[config.mk]
export PLATFORM = asap7
export DESIGN_NAME = blob_centroid
export DESIGN_NICKNAME = d
export VERILOG_FILES = /design/src/rtl/blob_centroid.sv
export SDC_FILE = /design/constraint.sdc
export NUM_CORES = 1
export LEC_CHECK = 0
export BUFFER_PORTS_ARGS = -buffer_cell BUFx4_ASAP7_75t_R
export CORE_MARGIN = 1
export CORE_UTILIZATION = 32
export CORNER = BC
export CTS_CLUSTER_SIZE = 8
export DETAILED_ROUTE_END_ITERATION = 10
export HOLD_SLACK_MARGIN = 5.0
export SYNTH_ARGS = -nofsm -noshare
export SYNTH_HDL_FRONTEND = slang
export SYNTH_SLANG_ARGS = --single-unit
[constraint.sdc]
# times in ps, capacitances in fF
create_clock -name clk -period 780 [get_ports clk]
set_input_delay 156 -clock clk [delete_from_list [all_inputs] [get_ports clk]]
set_output_delay 156 -clock clk [all_outputs]
set_load 0.5 [all_outputs]
[src/rtl/blob_centroid.sv]
// blob_centroid: colour-blob tracker. Accumulates coordinates of pixels inside
// a colour window over one frame and divides at frame end to give the centroid.
// Optional: define BBOX_EN to add per-frame bounding box outputs.
module blob_centroid #(
  parameter logic [7:0]  R_MIN     = 8'hC0,
  parameter logic [7:0]  G_MAX     = 8'h40,
  parameter logic [7:0]  B_MAX     = 8'h40,
  parameter int unsigned MIN_COUNT = 64
) (
  input  logic        clk,
  input  logic        rst_n,
  input  logic [23:0] pixel_in,
  input  logic        pixel_valid,
  input  logic [10:0] hcount,
  input  logic [9:0]  vcount,
  input  logic        vsync,
  output logic [10:0] x,
  output logic [9:0]  y,
  output logic        found,
  output logic        valid,
  output logic        busy
`ifdef BBOX_EN
  ,
  output logic [10:0] x_min,
  output logic [10:0] x_max,
  output logic [9:0]  y_min,
  output logic [9:0]  y_max
`endif
);

  localparam logic [2:0] S_ACCUM = 3'd0;
  localparam logic [2:0] S_LATCH = 3'd1;
  localparam logic [2:0] S_DIVX  = 3'd2;
  localparam logic [2:0] S_DIVY  = 3'd3;
  localparam logic [2:0] S_DONE  = 3'd4;

  logic        match_q, vs_q, vs_p_q;
  logic [10:0] hc_q;
  logic [9:0]  vc_q;
  logic        frame_edge;

  logic [19:0] cnt_q, cnt_d, cnt_b;
  logic [29:0] sx_q, sx_d, sx_b, sy_q, sy_d, sy_b;
  logic [20:0] cnt_add;
  logic [30:0] sx_add, sy_add;

  logic [2:0]  state_q;
  logic [19:0] cnt_s_q, rem_q, rem_nxt;
  logic [29:0] sx_s_q, sy_s_q, qx_q, q_nxt;
  logic [28:0] q_q;
  logic [4:0]  bit_q;
  logic [20:0] trial;
  logic        dvd_msb, ge, div_last, snap;
  logic [10:0] x_q;
  logic [9:0]  y_q;
  logic        found_q;

  // Stage 1: colour match plus coordinates/vsync delayed to stay aligned
  always_ff @(posedge clk or negedge rst_n) begin
    if (!rst_n) begin
      match_q <= 1'b0;
      hc_q    <= '0;
      vc_q    <= '0;
      vs_q    <= 1'b0;
      vs_p_q  <= 1'b0;
    end else begin
      match_q <= pixel_valid && (pixel_in[23:16] >= R_MIN) &&
                 (pixel_in[15:8] <= G_MAX) && (pixel_in[7:0] <= B_MAX);
      hc_q    <= hcount;
      vc_q    <= vcount;
      vs_q    <= vsync;
      vs_p_q  <= vs_q;
    end
  end

  assign frame_edge = vs_q && !vs_p_q;
  assign snap       = (state_q == S_ACCUM) && frame_edge;
  assign div_last   = (state_q == S_DIVY) && (bit_q == 5'd29);

  // Saturating accumulators; the edge-cycle match seeds the new frame
  always_comb begin
    cnt_b   = frame_edge ? '0 : cnt_q;
    sx_b    = frame_edge ? '0 : sx_q;
    sy_b    = frame_edge ? '0 : sy_q;
    cnt_add = {1'b0, cnt_b} + 21'd1;
    sx_add  = {1'b0, sx_b} + {20'd0, hc_q};
    sy_add  = {1'b0, sy_b} + {21'd0, vc_q};
    cnt_d   = cnt_b;
    sx_d    = sx_b;
    sy_d    = sy_b;
    if (match_q) begin
      cnt_d = cnt_add[20] ? '1 : cnt_add[19:0];
      sx_d  = sx_add[30]  ? '1 : sx_add[29:0];
      sy_d  = sy_add[30]  ? '1 : sy_add[29:0];
    end
  end

  // Accumulator registers run in every state
  always_ff @(posedge clk or negedge rst_n) begin
    if (!rst_n) begin
      cnt_q <= '0;
      sx_q  <= '0;
      sy_q  <= '0;
    end else begin
      cnt_q <= cnt_d;
      sx_q  <= sx_d;
      sy_q  <= sy_d;
    end
  end

  // One restoring-division step; the dividend MSB shifts out of the snapshot
  always_comb begin
    dvd_msb = (state_q == S_DIVX) ? sx_s_q[29] : sy_s_q[29];
    trial   = {rem_q, dvd_msb};
    ge      = trial >= {1'b0, cnt_s_q};
    rem_nxt = ge ? 20'(trial - {1'b0, cnt_s_q}) : trial[19:0];
    q_nxt   = {q_q, ge};
  end

  // Control FSM, divider and result registers
  always_ff @(posedge clk or negedge rst_n) begin
    if (!rst_n) begin
      state_q <= S_ACCUM;
      cnt_s_q <= '0;
      sx_s_q  <= '0;
      sy_s_q  <= '0;
      rem_q   <= '0;
      q_q     <= '0;
      qx_q    <= '0;
      bit_q   <= '0;
      x_q     <= '0;
      y_q     <= '0;
      found_q <= 1'b0;
    end else begin
      case (state_q)
        S_ACCUM: if (frame_edge) begin
          cnt_s_q <= cnt_q;
          sx_s_q  <= sx_q;
          sy_s_q  <= sy_q;
          state_q <= S_LATCH;
        end
        S_LATCH: begin
          rem_q <= '0;
          q_q   <= '0;
          bit_q <= '0;
          // cnt=0 always lands here, so the divider never sees a zero divisor
          if (32'(cnt_s_q) < MIN_COUNT) begin
            found_q <= 1'b0;
            state_q <= S_DONE;
          end else begin
            state_q <= S_DIVX;
          end
        end
        S_DIVX: begin
          rem_q  <= rem_nxt;
          q_q    <= q_nxt[28:0];
          sx_s_q <= {sx_s_q[28:0], 1'b0};
          bit_q  <= bit_q + 5'd1;
          if (bit_q == 5'd29) begin
            qx_q    <= q_nxt;
            rem_q   <= '0;
            q_q     <= '0;
            bit_q   <= '0;
            state_q <= S_DIVY;
          end
        end
        S_DIVY: begin
          rem_q  <= rem_nxt;
          q_q    <= q_nxt[28:0];
          sy_s_q <= {sy_s_q[28:0], 1'b0};
          bit_q  <= bit_q + 5'd1;
          if (div_last) begin
            x_q     <= (|qx_q[29:11])  ? 11'h7FF : qx_q[10:0];
            y_q     <= (|q_nxt[29:10]) ? 10'h3FF : q_nxt[9:0];
            found_q <= 1'b1;
            state_q <= S_DONE;
          end
        end
        S_DONE:  state_q <= S_ACCUM;
        default: state_q <= S_ACCUM;
      endcase
    end
  end

  assign x     = x_q;
  assign y     = y_q;
  assign found = found_q;
  assign valid = (state_q == S_DONE);
  assign busy  = (state_q != S_ACCUM);

`ifdef BBOX_EN
  logic [10:0] xmn_q, xmn_d, xmx_q, xmx_d, xmn_s_q, xmx_s_q, xmn_o_q, xmx_o_q;
  logic [9:0]  ymn_q, ymn_d, ymx_q, ymx_d, ymn_s_q, ymx_s_q, ymn_o_q, ymx_o_q;

  // Running box restarts at each frame edge, like the accumulators
  always_comb begin
    xmn_d = frame_edge ? '1 : xmn_q;
    xmx_d = frame_edge ? '0 : xmx_q;
    ymn_d = frame_edge ? '1 : ymn_q;
    ymx_d = frame_edge ? '0 : ymx_q;
    if (match_q) begin
      if (hc_q < xmn_d) xmn_d = hc_q;
      if (hc_q > xmx_d) xmx_d = hc_q;
      if (vc_q < ymn_d) ymn_d = vc_q;
      if (vc_q > ymx_d) ymx_d = vc_q;
    end
  end

  // Box tracking, snapshot at the edge, publish with a passing result
  always_ff @(posedge clk or negedge rst_n) begin
    if (!rst_n) begin
      xmn_q <= '1; xmx_q <= '0; ymn_q <= '1; ymx_q <= '0;
      xmn_s_q <= '0; xmx_s_q <= '0; ymn_s_q <= '0; ymx_s_q <= '0;
      xmn_o_q <= '0; xmx_o_q <= '0; ymn_o_q <= '0; ymx_o_q <= '0;
    end else begin
      xmn_q <= xmn_d; xmx_q <= xmx_d; ymn_q <= ymn_d; ymx_q <= ymx_d;
      if (snap) begin
        xmn_s_q <= xmn_q; xmx_s_q <= xmx_q; ymn_s_q <= ymn_q; ymx_s_q <= ymx_q;
      end
      if (div_last) begin
        xmn_o_q <= xmn_s_q; xmx_o_q <= xmx_s_q; ymn_o_q <= ymn_s_q; ymx_o_q <= ymx_s_q;
      end
    end
  end

  assign x_min = xmn_o_q;
  assign x_max = xmx_o_q;
  assign y_min = ymn_o_q;
  assign y_max = ymx_o_q;
`endif

endmodule

---- After elaboration in Yosys (flattened, before gate mapping) ----
Cells that the tools add are included.
word-level totals
  bits in registers ....................... 293
  bits of input ports ..................... 49
  output and inout port bits .............. 24
  word-level logic and storage cells ...... 90
cells by class
  $add $sub $neg .......................... 5
  $lt $le $gt $ge ......................... 5
  equal/unequal tests ..................... 9
  mux-type cells .......................... 31
  reduce and logical (&&, ||, !) cells .... 21
operators with widths
  operator                 number
  $mux W30                 8
  $pmux W30 S2             2
  $mux W20                 5
  $pmux W29 S3             1
  $pmux W20 S3             1
  $add A30 B10 Y31         1
  $add A30 B11 Y31         1
  $mux W29                 1
  $add A20 B1 Y21 const B  1
  $ge A21 B20 Y1           1
  $lt A20 B7 Y1 const B    1
  $reduce_or A20 Y1        1
  $sub A20 B20 Y20         1
  $reduce_or A19 Y1        1
  $le A8 B7 Y1 const B     2
  $pmux W5 S3              1
  $mux W3                  4
  $pmux W3 S4              1
  $mux W11                 1
  $mux W10                 1
  $reduce_and A2 Y1        5
  $ge A8 B8 Y1 const B     1
  $ne A2 B2 Y1 const B     4
  $eq A3 B2 Y1 const B     2
  13 further kinds         23

---- Depth between registers and ports, before layout ----
Gate-level depths: netlist (run 1).
  word-level depth ........................ 6
  mapped depth ............................ 19
  gate-level depth less buffers ........... 13

---- Least setup slack after synthesis (run 1) ----
Ideal clock, no wire load.
  path kind ............................... reg2reg
  start point ............................. register vs_q
  end point ............................... register sy_q[22]
  setup time .............................. 14.6 ps
  arrival time ............................ 425.5 ps
  required time ........................... 765.4 ps
  slack ................................... 339.9 ps
  stages on the path, launching flop included .. 18
  path buffers ............................ 5
  period minus slack after synthesis ...... 440.1 ps
  path through ............................ DFFASRHQNx1 INVx4 AND2x2 BUFx3 BUFx2 BUFx2 BUFx2 NOR2x1 FAx1 AO221x1 OA211x2 OA31x2 OA31x2 AO22x1 OR3x2 NOR2x2 BUFx3 OR2x2
on the way
  longest elaborated chain between the ends .. 5
RTL lines
  element                 line  source
  from (decl)             37    logic match_q, vs_q, vs_p_q;
  from (signal assigned)  71    vs_q <= vsync;
  $logic_and A1 B1 Y1 *   76    assign frame_edge = vs_q && !vs_p_q;
  $mux W30 *              84    sy_b = frame_edge ? '0 : sy_q;
  $add A30 B10 Y31        87    sy_add = {1'b0, sy_b} + {21'd0, vc_q};
  $mux W30                94    sy_d = sy_add[30] ? '1 : sy_add[29:0];
  $mux W30 *              91    if (match_q) begin
  named net sy_d[22]      43    logic [29:0] sx_q, sx_d, sx_b, sy_q, sy_d, sy_b;
  to (signal assigned)    107   sy_q <= sy_d;
  to (decl)               43
The timed path passes the listed nets; every way through them passes the cells marked *.
A chain may end at the register's enable or synchronous reset.

---- Final worst setup path (run 1) ----
  start point ............................. register vs_q
  end point ............................... register sy_q[28]
The elaborated chain is that of the path after synthesis.

==> results of run 1 <==
-- flip-flops by register name, summed over array words and instances, names as in the netlist, 11 cells and up --
register,flops
hc_q,11
qx_q,30
cnt_q,20
rem_q,20
sx_s_q,30
sy_q,30
x,11
sy_s_q,30
cnt_s_q,20
sx_q,30
q_q,29
-- worst paths after layout --
check	from	end	depth (start not counted)
worst max-delay path	vs_q$_DFF_PN0_	sy_q[28]$_DFF_PN0_	12
worst min-delay path	qx_q[6]$_DFFE_PN0P_	x[6]$_DFFE_PN0P_	1
worst max register to register	vs_q$_DFF_PN0_	sy_q[28]$_DFF_PN0_	12
worst min register to register	qx_q[6]$_DFFE_PN0P_	x[6]$_DFFE_PN0P_	1
max in group asynchronous	rst_n	hc_q[8]$_DFF_PN0_	2
min in group asynchronous	rst_n	x[3]$_DFFE_PN0P_	1
-- cells in the final DEF, fill, tap and decap left out, types with 34 or more instances in the layout --
master	synthesis	final
INVx1	134	134
AND3x1	47	47
XNOR2x2	65	65
AO21x1	122	122
AO32x1	59	59
DFFASRHQNx1	293	293
OA211x2	47	47
BUFx4	0	65
NAND2x1	53	53
AND2x2	109	109
OAI22x1	40	40
NOR2x1	37	37
BUFx16f	0	38
TIEHIx1	1	293
AOI22x1	34	34
OR3x1	69	69
OR2x2	52	52
AOI21x1	107	107
OR4x1	36	36
-- power breakdown --
| group | leakage (nW) | internal [W] | switching (W) |
|---|---|---|---|
| Combinational | 95.6 | 0.000656 | 0.000573 |
| Clock | 13.8 | 0.000486 | 0.000257 |
| Sequential | 33.1 | 0.000766 | 0.000208 |
-- worst max-delay path: stages, from the launching register on --
cell and delay [ps]:
DFFASRHQNx1 63, INVx4 39, AND2x2 66, NOR2x1 34
FAx1 41, AO221x1 32, OA211x2 21, OA31x2 22
OA31x2 25, AO22x1 21, OR3x2 29, NOR2x2 34
OR3x1 30
-- cells by family after synthesis --
logic type,count (synthesis)
compound gates,517
xor+xnor,88
fa+ha+maj,24
buf+inv,252
flops,293
other cells,1
simple gates,462
-- metal layers --
layer | GRT usage [%] | wire length, um
M2 | 15.1 | 1950
M3 | 13.2 | 2370
M4 | 1.49 | 322
M5 | 1.12 | 87
M6 | 0 | 0
M7 | 0 | 0
-- layout make-up --
class / instances / area, um2
clock buffers: 44 / 13.3
clock inverters: 2 / 0.583
fillers: 3444 / 484
inverters: 137 / 6.08
multi-input cells: 1091 / 122
flip-flops and latches: 293 / 111
well taps: 256 / 7.46
tie cells: 293 / 12.8
repair buffers: 78 / 7.89
-- per-stage QoR --
stage | total power (W) | std cells
floorplan | 0.00208 | 1929
global placement | 0.00219 | 2148
detailed placement | 0.00221 | 2148
CTS | 0.00296 | 2194
global route | 0.00305 | 2194
finish | 0.00295 | 2194
==> results_dict.tcl, run 1 <==
set metrics [dict create \
    grt.overflow.total 0 \
    cp-end-kind "register" \
    gp_congestion 0.544 \
    ant_nets 0 \
    htreeDepth 2 \
    fin_tns_setup_ps 0 \
    relSlewSlack_pct -4.04 \
    ys_seq_elements 293 \
    synthXorXnorAreaFrac_pct 5.71 \
    cts_resized 0 \
    synth_compound_area_share_pct 24.7 \
    synth_most_common_cell "DFFASRHQNx1" \
    numClockSinks 293 \
    required_ps 842 \
    drt_iter0_drc 583 \
    syn_area_per_cell_um2 0.151 \
    core-area_um2 764 \
    timing.final.ws_setup_ps 295 \
    place_area_um2 267 \
    drv_cap 0 \
    drc 0 \
    grt_pass1_wl_mm 7.67 \
    io_buffer_count 66 \
    grt_usage_pct 6.35 \
    fin_crit_ps 485 \
    ys.warnings.count 1 \
    status "complete, but fails checks" \
    p_per_area_mw_per_mm2 10500 \
    utilization_pct 36.7 \
    cts-root-buf "BUFx8" \
    startpoint_type "register" \
    ctsHoldBuffers 0 \
    p_leak_nw 142 \
    synth_comb_area_leader "compound AO/OA/AOI/OAI gates" \
    ir_worst_vdd_mv 3.23 \
    worstMarginPinSlew_ps 333 \
    diodes 0 \
    post-cts-setup-buffers 0 \
    path_class "register to register" \
    grt_pass1_vias 15300 \
    hpwlAfterDp_mm 3.10 \
    setup_viol 0 \
    routed_wl_mm 4.73 \
    rsz0062_at_grt "false" \
    violations "max-slew violations" \
    fin_area_um2 281 \
    fin_crit_sh_pct 62.2 \
    vias_per_cell 7.50 \
    syn_area_um2 248 \
    num_vias 16500 \
    clock.fmax_ghz 2.06 \
    synth.distinct_cells 50 \
    initial_core_util_pct 32.4 \
    die_y_um 29.8 \
    cts_buffers 42 \
    firstDrtPassIters 4 \
    ys_top_cells_by_area "DFFASRHQNx1 (45%), AOI21x1 (5.0%), AO21x1 (4.3%), XNOR2x2 (4.2%), AND2x2 (3.8%)" \
    crit_fanout 37 \
    synth-simple-area-share_pct 17.2 \
    r2r_slack_ps 295 \
    area_growth_pct 13.3 \
    yosys.area_share.adder_pct 1.39 \
    clk_latency_ps 74 \
    finalClockSkew_ps 7.82 \
    cts_tree "built" \
    clk_pin_slew_worst_paths_ps 8 \
    drive_gt1_share_pct 25.6 \
    async_reset_ff_share_pct 100 \
    nNetsFinal 1989 \
    hp-class "register to register" \
    grt_max_degree 121 \
    die_x_um 29.8 \
    wire_per_inst_um 2.16 \
    ctsLongestPathBuffers 3 \
    rows 102 \
    pre_cts_slack_ps 302 \
    synth-seq-area-share_pct 44.8 \
    synthTopCellsByCount "DFFASRHQNx1 (293), INVx1 (134), AO21x1 (122)" \
    synth_top_cell_by_area "DFFASRHQNx1" \
    synth_ff_type "DFFASRHQNx1" \
    syn_inst 1637 \
    finalHoldViolCount 0 \
    synth_top_area_share_pct 44.8 \
    dieArea_um2 889 \
    cp.arrival_ps 547 \
    final_max_slew_viol_count 25 \
    timing.hold.ws_ps 37.6 \
    pin_count 73 \
]
Note: power is estimated with default switching activity, not from simulation.
==> inputs of run 2 (changes only) <==
Clock period 780 ps to 500 ps, I/O delays scaled along.
==> results_dict.tcl, run 2 (synthesized netlist as in run 1, its figures left out) <==
set metrics [dict create \
    timing.final.ws_setup_ps 88.2 \
    htreeDepth 2 \
    p_per_area_mw_per_mm2 16300 \
    r2r_slack_ps 88 \
    drv_cap 0 \
    setup_viol 0 \
    ctsHoldBuffers 0 \
    pin_count 73 \
    instances_no_fill 2200 \
    cts_resized 0 \
    finalPower_w 0.00459 \
    startpoint_type "register" \
    hp-class "input pin to async pin" \
    endpoint "sy_q[17]$_DFF_PN0_" \
    clk_pin_slew_worst_paths_ps 8 \
    routed_wl_mm 4.82 \
    status "finished, final reports clean" \
    register_area_um2 111 \
    crit_fanout 18 \
    firstDrtPassIters 6 \
    place_inst 2153 \
    ant_nets 0 \
    crit_start "vs_q$_DFF_PN0_" \
    wire_per_inst_um 2.19 \
    multiInputGateArea_um2 122 \
    cts_buffers 42 \
    grt_usage_pct 6.49 \
    worstReg2RegEnd "sy_q[17]$_DFF_PN0_" \
    fin_tns_setup_ps 0 \
    relSlewSlack_pct 36.9 \
    rows 102 \
    grt_pass1_wl_mm 7.80 \
    finalHoldViolCount 0 \
    grt_pass1_vias 15300 \
    r2r-start "vs_q$_DFF_PN0_" \
    finalClockSkew_ps 7.52 \
    final_max_slew_viol_count 0 \
    m2Wirelength_mm 1.94 \
    nNetsFinal 1995 \
    hpwlAfterDp_mm 3.17 \
    io_buffer_count 66 \
    timing.hold.ws_ps 31.4 \
    gp_congestion 0.538 \
    clk_latency_ps 73 \
    wl_m3_mm 2.40 \
    vias_per_cell 7.53 \
    post-cts-setup-buffers 0 \
    cp.arrival_ps 465 \
    grt_max_degree 89 \
    path_class "register to register" \
    ctsLongestPathBuffers 3 \
    clock.fmax_ghz 2.43 \
    area_growth_pct 13.5 \
    drive_gt1_share_pct 25.8 \
    numClockSinks 293 \
    drt_iter0_drc 444 \
    cp-end-kind "register" \
    ir_worst_vdd_mv 5.14 \
    r2r.worst_path.cells 12 \
    fillerInstances 3551 \
    p_leak_nw 143 \
    rsz0062_at_grt "false" \
    fin_crit_sh_pct 82.4 \
    pre_cts_slack_ps 92.1 \
    num_vias 16600 \
    worstMarginPinSlew_ps 202 \
    required_ps 553 \
    diodes 0 \
    core-area_um2 764 \
    dieArea_um2 889 \
    initial_core_util_pct 32.4 \
    layout_common_cells "DFFASRHQNx1 (293), TIEHIx1 (293), INVx1 (134)" \
    grt.overflow.total 0 \
    drc 0 \
    die_y_um 29.8 \
    cts-root-buf "BUFx8" \
    wl_m4_um 393 \
    fin_crit_ps 412 \
    cts_tree "built" \
    die_x_um 29.8 \
]
run 2: cell count changes in the layout (fill, tap and decap cells not counted):
cell	change
BUFx6f	+3
CKINVDCx12	+1
INVx8	+1
BUFx16f	-1
CKINVDCx16	-1
BUFx3	+3
run 2: layout make-up:
cell class / instances / share of cell area [%]
clock buffers: 43 / 4.61
clock inverters: 3 / 0.239
inverters: 137 / 2.16
repair buffers: 84 / 3.05
multi-input cells: 1091 / 43.2
flip-flops and latches: 293 / 39.5
well taps: 256 / 2.65
tie cells: 293 / 4.56
run 2: worst max-delay path, stage by stage, from the launching register on:
cell	delay, ps
DFFASRHQNx1	63
INVx4	11
AND2x2	35
NOR2x1	26
FAx1	32
AO221x1	25
OA211x2	29
OA31x2	19
OA31x2	21
AO22x1	22
OR3x2	41
NOR2x2	36
OR2x2	24
run 2: through the flow:
stage,util (%),instance area [um2]
6_report,36.8,281
5_1_grt,36.8,281
4_1_cts,36.8,281
3_5_place_dp,35.0,267
3_3_place_gp,35.0,267
2_1_floorplan,-,261
run 2: worst min-delay path by stage:
stage,start,end
finish,rst_n,x[2]$_DFFE_PN0P_
global route,vcount[5],vc_q[5]$_DFF_PN0_
CTS,vsync,vs_q$_DFF_PN0_
detailed placement,qx_q[11]$_DFFE_PN0P_,qx_q[11]$_DFFE_PN0P_
global placement,x[6]$_DFFE_PN0P_,x[6]$_DFFE_PN0P_
floorplan,qx_q[22]$_DFFE_PN0P_,qx_q[22]$_DFFE_PN0P_
run 2: routing by layer:
metal / vias up / track usage [%] / share of wire, %
M3: 774 / 13.1 / 50
M6: 0 / 0 / 0
M2: 9614 / 15.8 / 40
M1: 6102 / - / -
M7: - / 0 / 0
M5: 0 / 1.08 / 1.8
M4: 82 / 1.63 / 8.2
run 2: where the power goes:
group          switching [W]  total (W)  internal, W
combinational       0.000900    0.00193      0.00103
sequential          0.000325    0.00152      0.00119
clock               0.000400    0.00114     0.000741
total                0.00162    0.00459      0.00296
==> inputs of run 3 (changes only) <==
Settings changed: ABC_AREA from default to 1.
Clock period 500 ps to 360 ps, I/O delays scaled along.
==> results_dict.tcl, run 3 <==
set metrics [dict create \
    p_leak_nw 156 \
    synth-seq-area-share_pct 43.6 \
    syn_area_um2 255 \
    critPathMaxStageDelay_ps 54 \
    synth-simple-area-share_pct 22.2 \
    drive_gt1_share_pct 17.8 \
    ir_worst_vdd_mv 4.25 \
    htreeDepth 2 \
    vias_per_cell 6.68 \
    finalClockSkew_ps 8.88 \
    timing.final.ws_setup_ps 17.2 \
    startpoint_type "register" \
    area_growth_pct 15.7 \
    post-cts-setup-buffers 0 \
    ys_seq_elements 293 \
    routed_wl_mm 4.75 \
    synth_most_common_cell "DFFASRHQNx1" \
    wire_per_inst_um 1.91 \
    hp-class "input pin to register" \
    final_max_slew_viol_count 0 \
    io_buffer_count 66 \
    place_area_um2 279 \
    clk_pin_slew_worst_paths_ps 8 \
    layout_common_cells "DFFASRHQNx1 (293), TIEHIx1 (293), INVx1 (265)" \
    initial_core_util_pct 32.2 \
    wl_m4_um 300 \
    endpoint "sy_q[14]$_DFF_PN0_" \
    syn_area_per_cell_um2 0.139 \
    num_vias 16600 \
    firstDrtPassIters 4 \
    m2Wirelength_mm 2.02 \
    required_ps 416 \
    clock.fmax_ghz 2.92 \
    finalHoldViolCount 0 \
    ant_nets 0 \
    grt_pass1_vias 15800 \
    worstReg2RegEnd "sy_q[14]$_DFF_PN0_" \
    pre_cts_slack_ps 18.3 \
    die_y_um 30.2 \
    fin_crit_sh_pct 95.2 \
    r2r.worst_path.cells 14 \
    syn_inst 1833 \
    gp_congestion 0.555 \
    cp-end-kind "register" \
    fin_tns_setup_ps 0 \
    register_area_um2 111 \
    rsz0062_at_grt "false" \
    status "finished, final reports clean" \
    nNetsFinal 2268 \
    diodes 0 \
    multiInputGateArea_um2 125 \
    synthXorXnorAreaFrac_pct 4.16 \
    core-area_um2 792 \
    drc 0 \
    die_x_um 30.2 \
    synthTopCellsByCount "DFFASRHQNx1 (293), INVx1 (265), NOR2x1 (226)" \
    grt_pass1_wl_mm 7.83 \
    drv_cap 0 \
    worstMarginPinSlew_ps 259 \
    numClockSinks 293 \
    synth_ff_type "DFFASRHQNx1" \
    cts_tree "built" \
    p_per_area_mw_per_mm2 10500 \
    fin_crit_ps 343 \
    drt_iter0_drc 308 \
    cp.arrival_ps 399 \
    cts-root-buf "BUFx8" \
    cts_buffers 42 \
    slowest_stage "DFFASRHQNx1" \
    hpwlAfterDp_mm 3.34 \
    fin_area_um2 295 \
    yosys.area_share.adder_pct 0.938 \
    ctsLongestPathBuffers 3 \
    synth_comb_area_leader "simple AND/OR/NAND/NOR gates" \
    grt_max_degree 80 \
    path_class "register to register" \
    timing.hold.ws_ps 15.3 \
    cpMostUsedCell "NAND2x1" \
    grt.overflow.total 0 \
    ys.warnings.count 1 \
    rows 104 \
    setup_viol 0 \
    dieArea_um2 913 \
    relSlewSlack_pct 19.0 \
    crit_chain "NAND2x2, AND3x1, FAx1, NAND2x1, OAI21x1, AOI21x1, AOI21x1, NOR3x1, OAI21x1, NOR2x2, NAND2x1, BUFx6f, OA21x2, NAND2x1" \
    fillerInstances 3652 \
    wl_m3_mm 2.34 \
    finalPower_w 0.00310 \
    synth_top_cell_by_area "DFFASRHQNx1" \
    clk_latency_ps 75 \
    r2r-start "vs_p_q$_DFF_PN0_" \
    crit_start "vs_p_q$_DFF_PN0_" \
    async_reset_ff_share_pct 100 \
    grt_usage_pct 6.30 \
    crit_fanout 20 \
    ys_top_cells_by_area "DFFASRHQNx1 (44%), NOR2x1 (7.8%), AO21x1 (5.4%), NAND2x1 (4.8%), INVx1 (4.5%)" \
    synth_compound_area_share_pct 21.7 \
    synth_top_area_share_pct 43.6 \
    r2r_slack_ps 17 \
    synth.distinct_cells 46 \
    pin_count 73 \
]
==> run 3: cell types whose count changed after synthesis, sizes merged, moves of 35 or more <==
| cell | before | now |
|---|---|---|
| AND2 | 109 | 51 |
| OR3 | 72 | 2 |
| NOR2 | 39 | 234 |
| AND3 | 47 | 90 |
| NAND2 | 54 | 147 |
| XNOR2 | 68 | 20 |
| INV | 137 | 273 |
| OA211 | 47 | 2 |
| OR2 | 52 | 12 |
| BUF | 115 | 80 |
| OAI21 | 32 | 96 |
==> run 3: worst min path at each step <==
stage	from	endpoint	slack, ps	cells past startpoint
floorplan	sy_s_q[10]$_DFFE_PN0P_	sy_s_q[10]$_DFFE_PN0P_	37	1
global placement	sy_s_q[8]$_DFFE_PN0P_	sy_s_q[8]$_DFFE_PN0P_	38	1
detailed placement	q_q[6]$_DFFE_PN0P_	y[7]$_DFFE_PN0P_	38	1
CTS	hcount[5]	hc_q[5]$_DFF_PN0_	9	2
global route	hcount[5]	hc_q[5]$_DFF_PN0_	10	2
finish	vcount[5]	vc_q[5]$_DFF_PN0_	15	2
==> run 3: kinds of logic (layout without fill, tap and decap cells) <==
kind of cell,Yosys count,after routing
AOI/OAI and AO/OA,502,502
xor gates and xnor gates,66,66
adders and majority gates,16,16
buffers and inverters,353,445
DFF,293,293
other,1,293
and+or+nand+nor,602,602
==> run 3: what timing repair did <==
| action | CTS | global route |
|---|---|---|
| setup endpoints to repair | 0 | 1 |
| endpoints found under the hold margin | 29 | 0 |
| hold buffers | 27 | 0 |
| resized for setup | 0 | 1 |
==> run 3: per-layer routing <==
metal  share of wire, %  up-vias  global-route usage, %
M1                    -     6477                      -
M2                   43     9446                   15.4
M3                   49      567                   12.8
M4                  6.3       70                   1.44
M5                  1.7        0                   1.07
M6                    0        0                      0
M7                    0        -                      0
==> run 3: worst max-delay path, delay by kind of cell, from the launching register on <==
family	cells	cell delay, ps
and+or+nand+nor	7	128
AOI/OAI and AO/OA	5	86
DFF	1	54
adders and majority gates	1	28
buffers and inverters	1	24
==> run 3: area by class of cell <==
class	instances	area share (%)
clock inverters	2	0.198
inverters	273	4.12
repair buffers	126	4.20
multi-input cells	1186	42.4
tie cells	293	4.34
well taps	261	2.58
clock buffers	44	4.51
flip-flops and latches	293	37.7
==> run 3: stage by stage <==
| stage | instances | util, % |
|---|---|---|
| after floorplan | 2125 | - |
| after global placement | 2405 | 35.3 |
| after detailed placement | 2405 | 35.3 |
| after CTS | 2478 | 37.3 |
| after global routing | 2478 | 37.3 |
| final | 2478 | 37.3 |
==> run 3: report_power, final <==
group          switching [W]  internal, W  leakage, nW
Sequential         0.0000716     0.000878         30.1
Clock               0.000553      0.00105         13.8
Combinational       0.000366     0.000179          112
Total               0.000990      0.00211          156
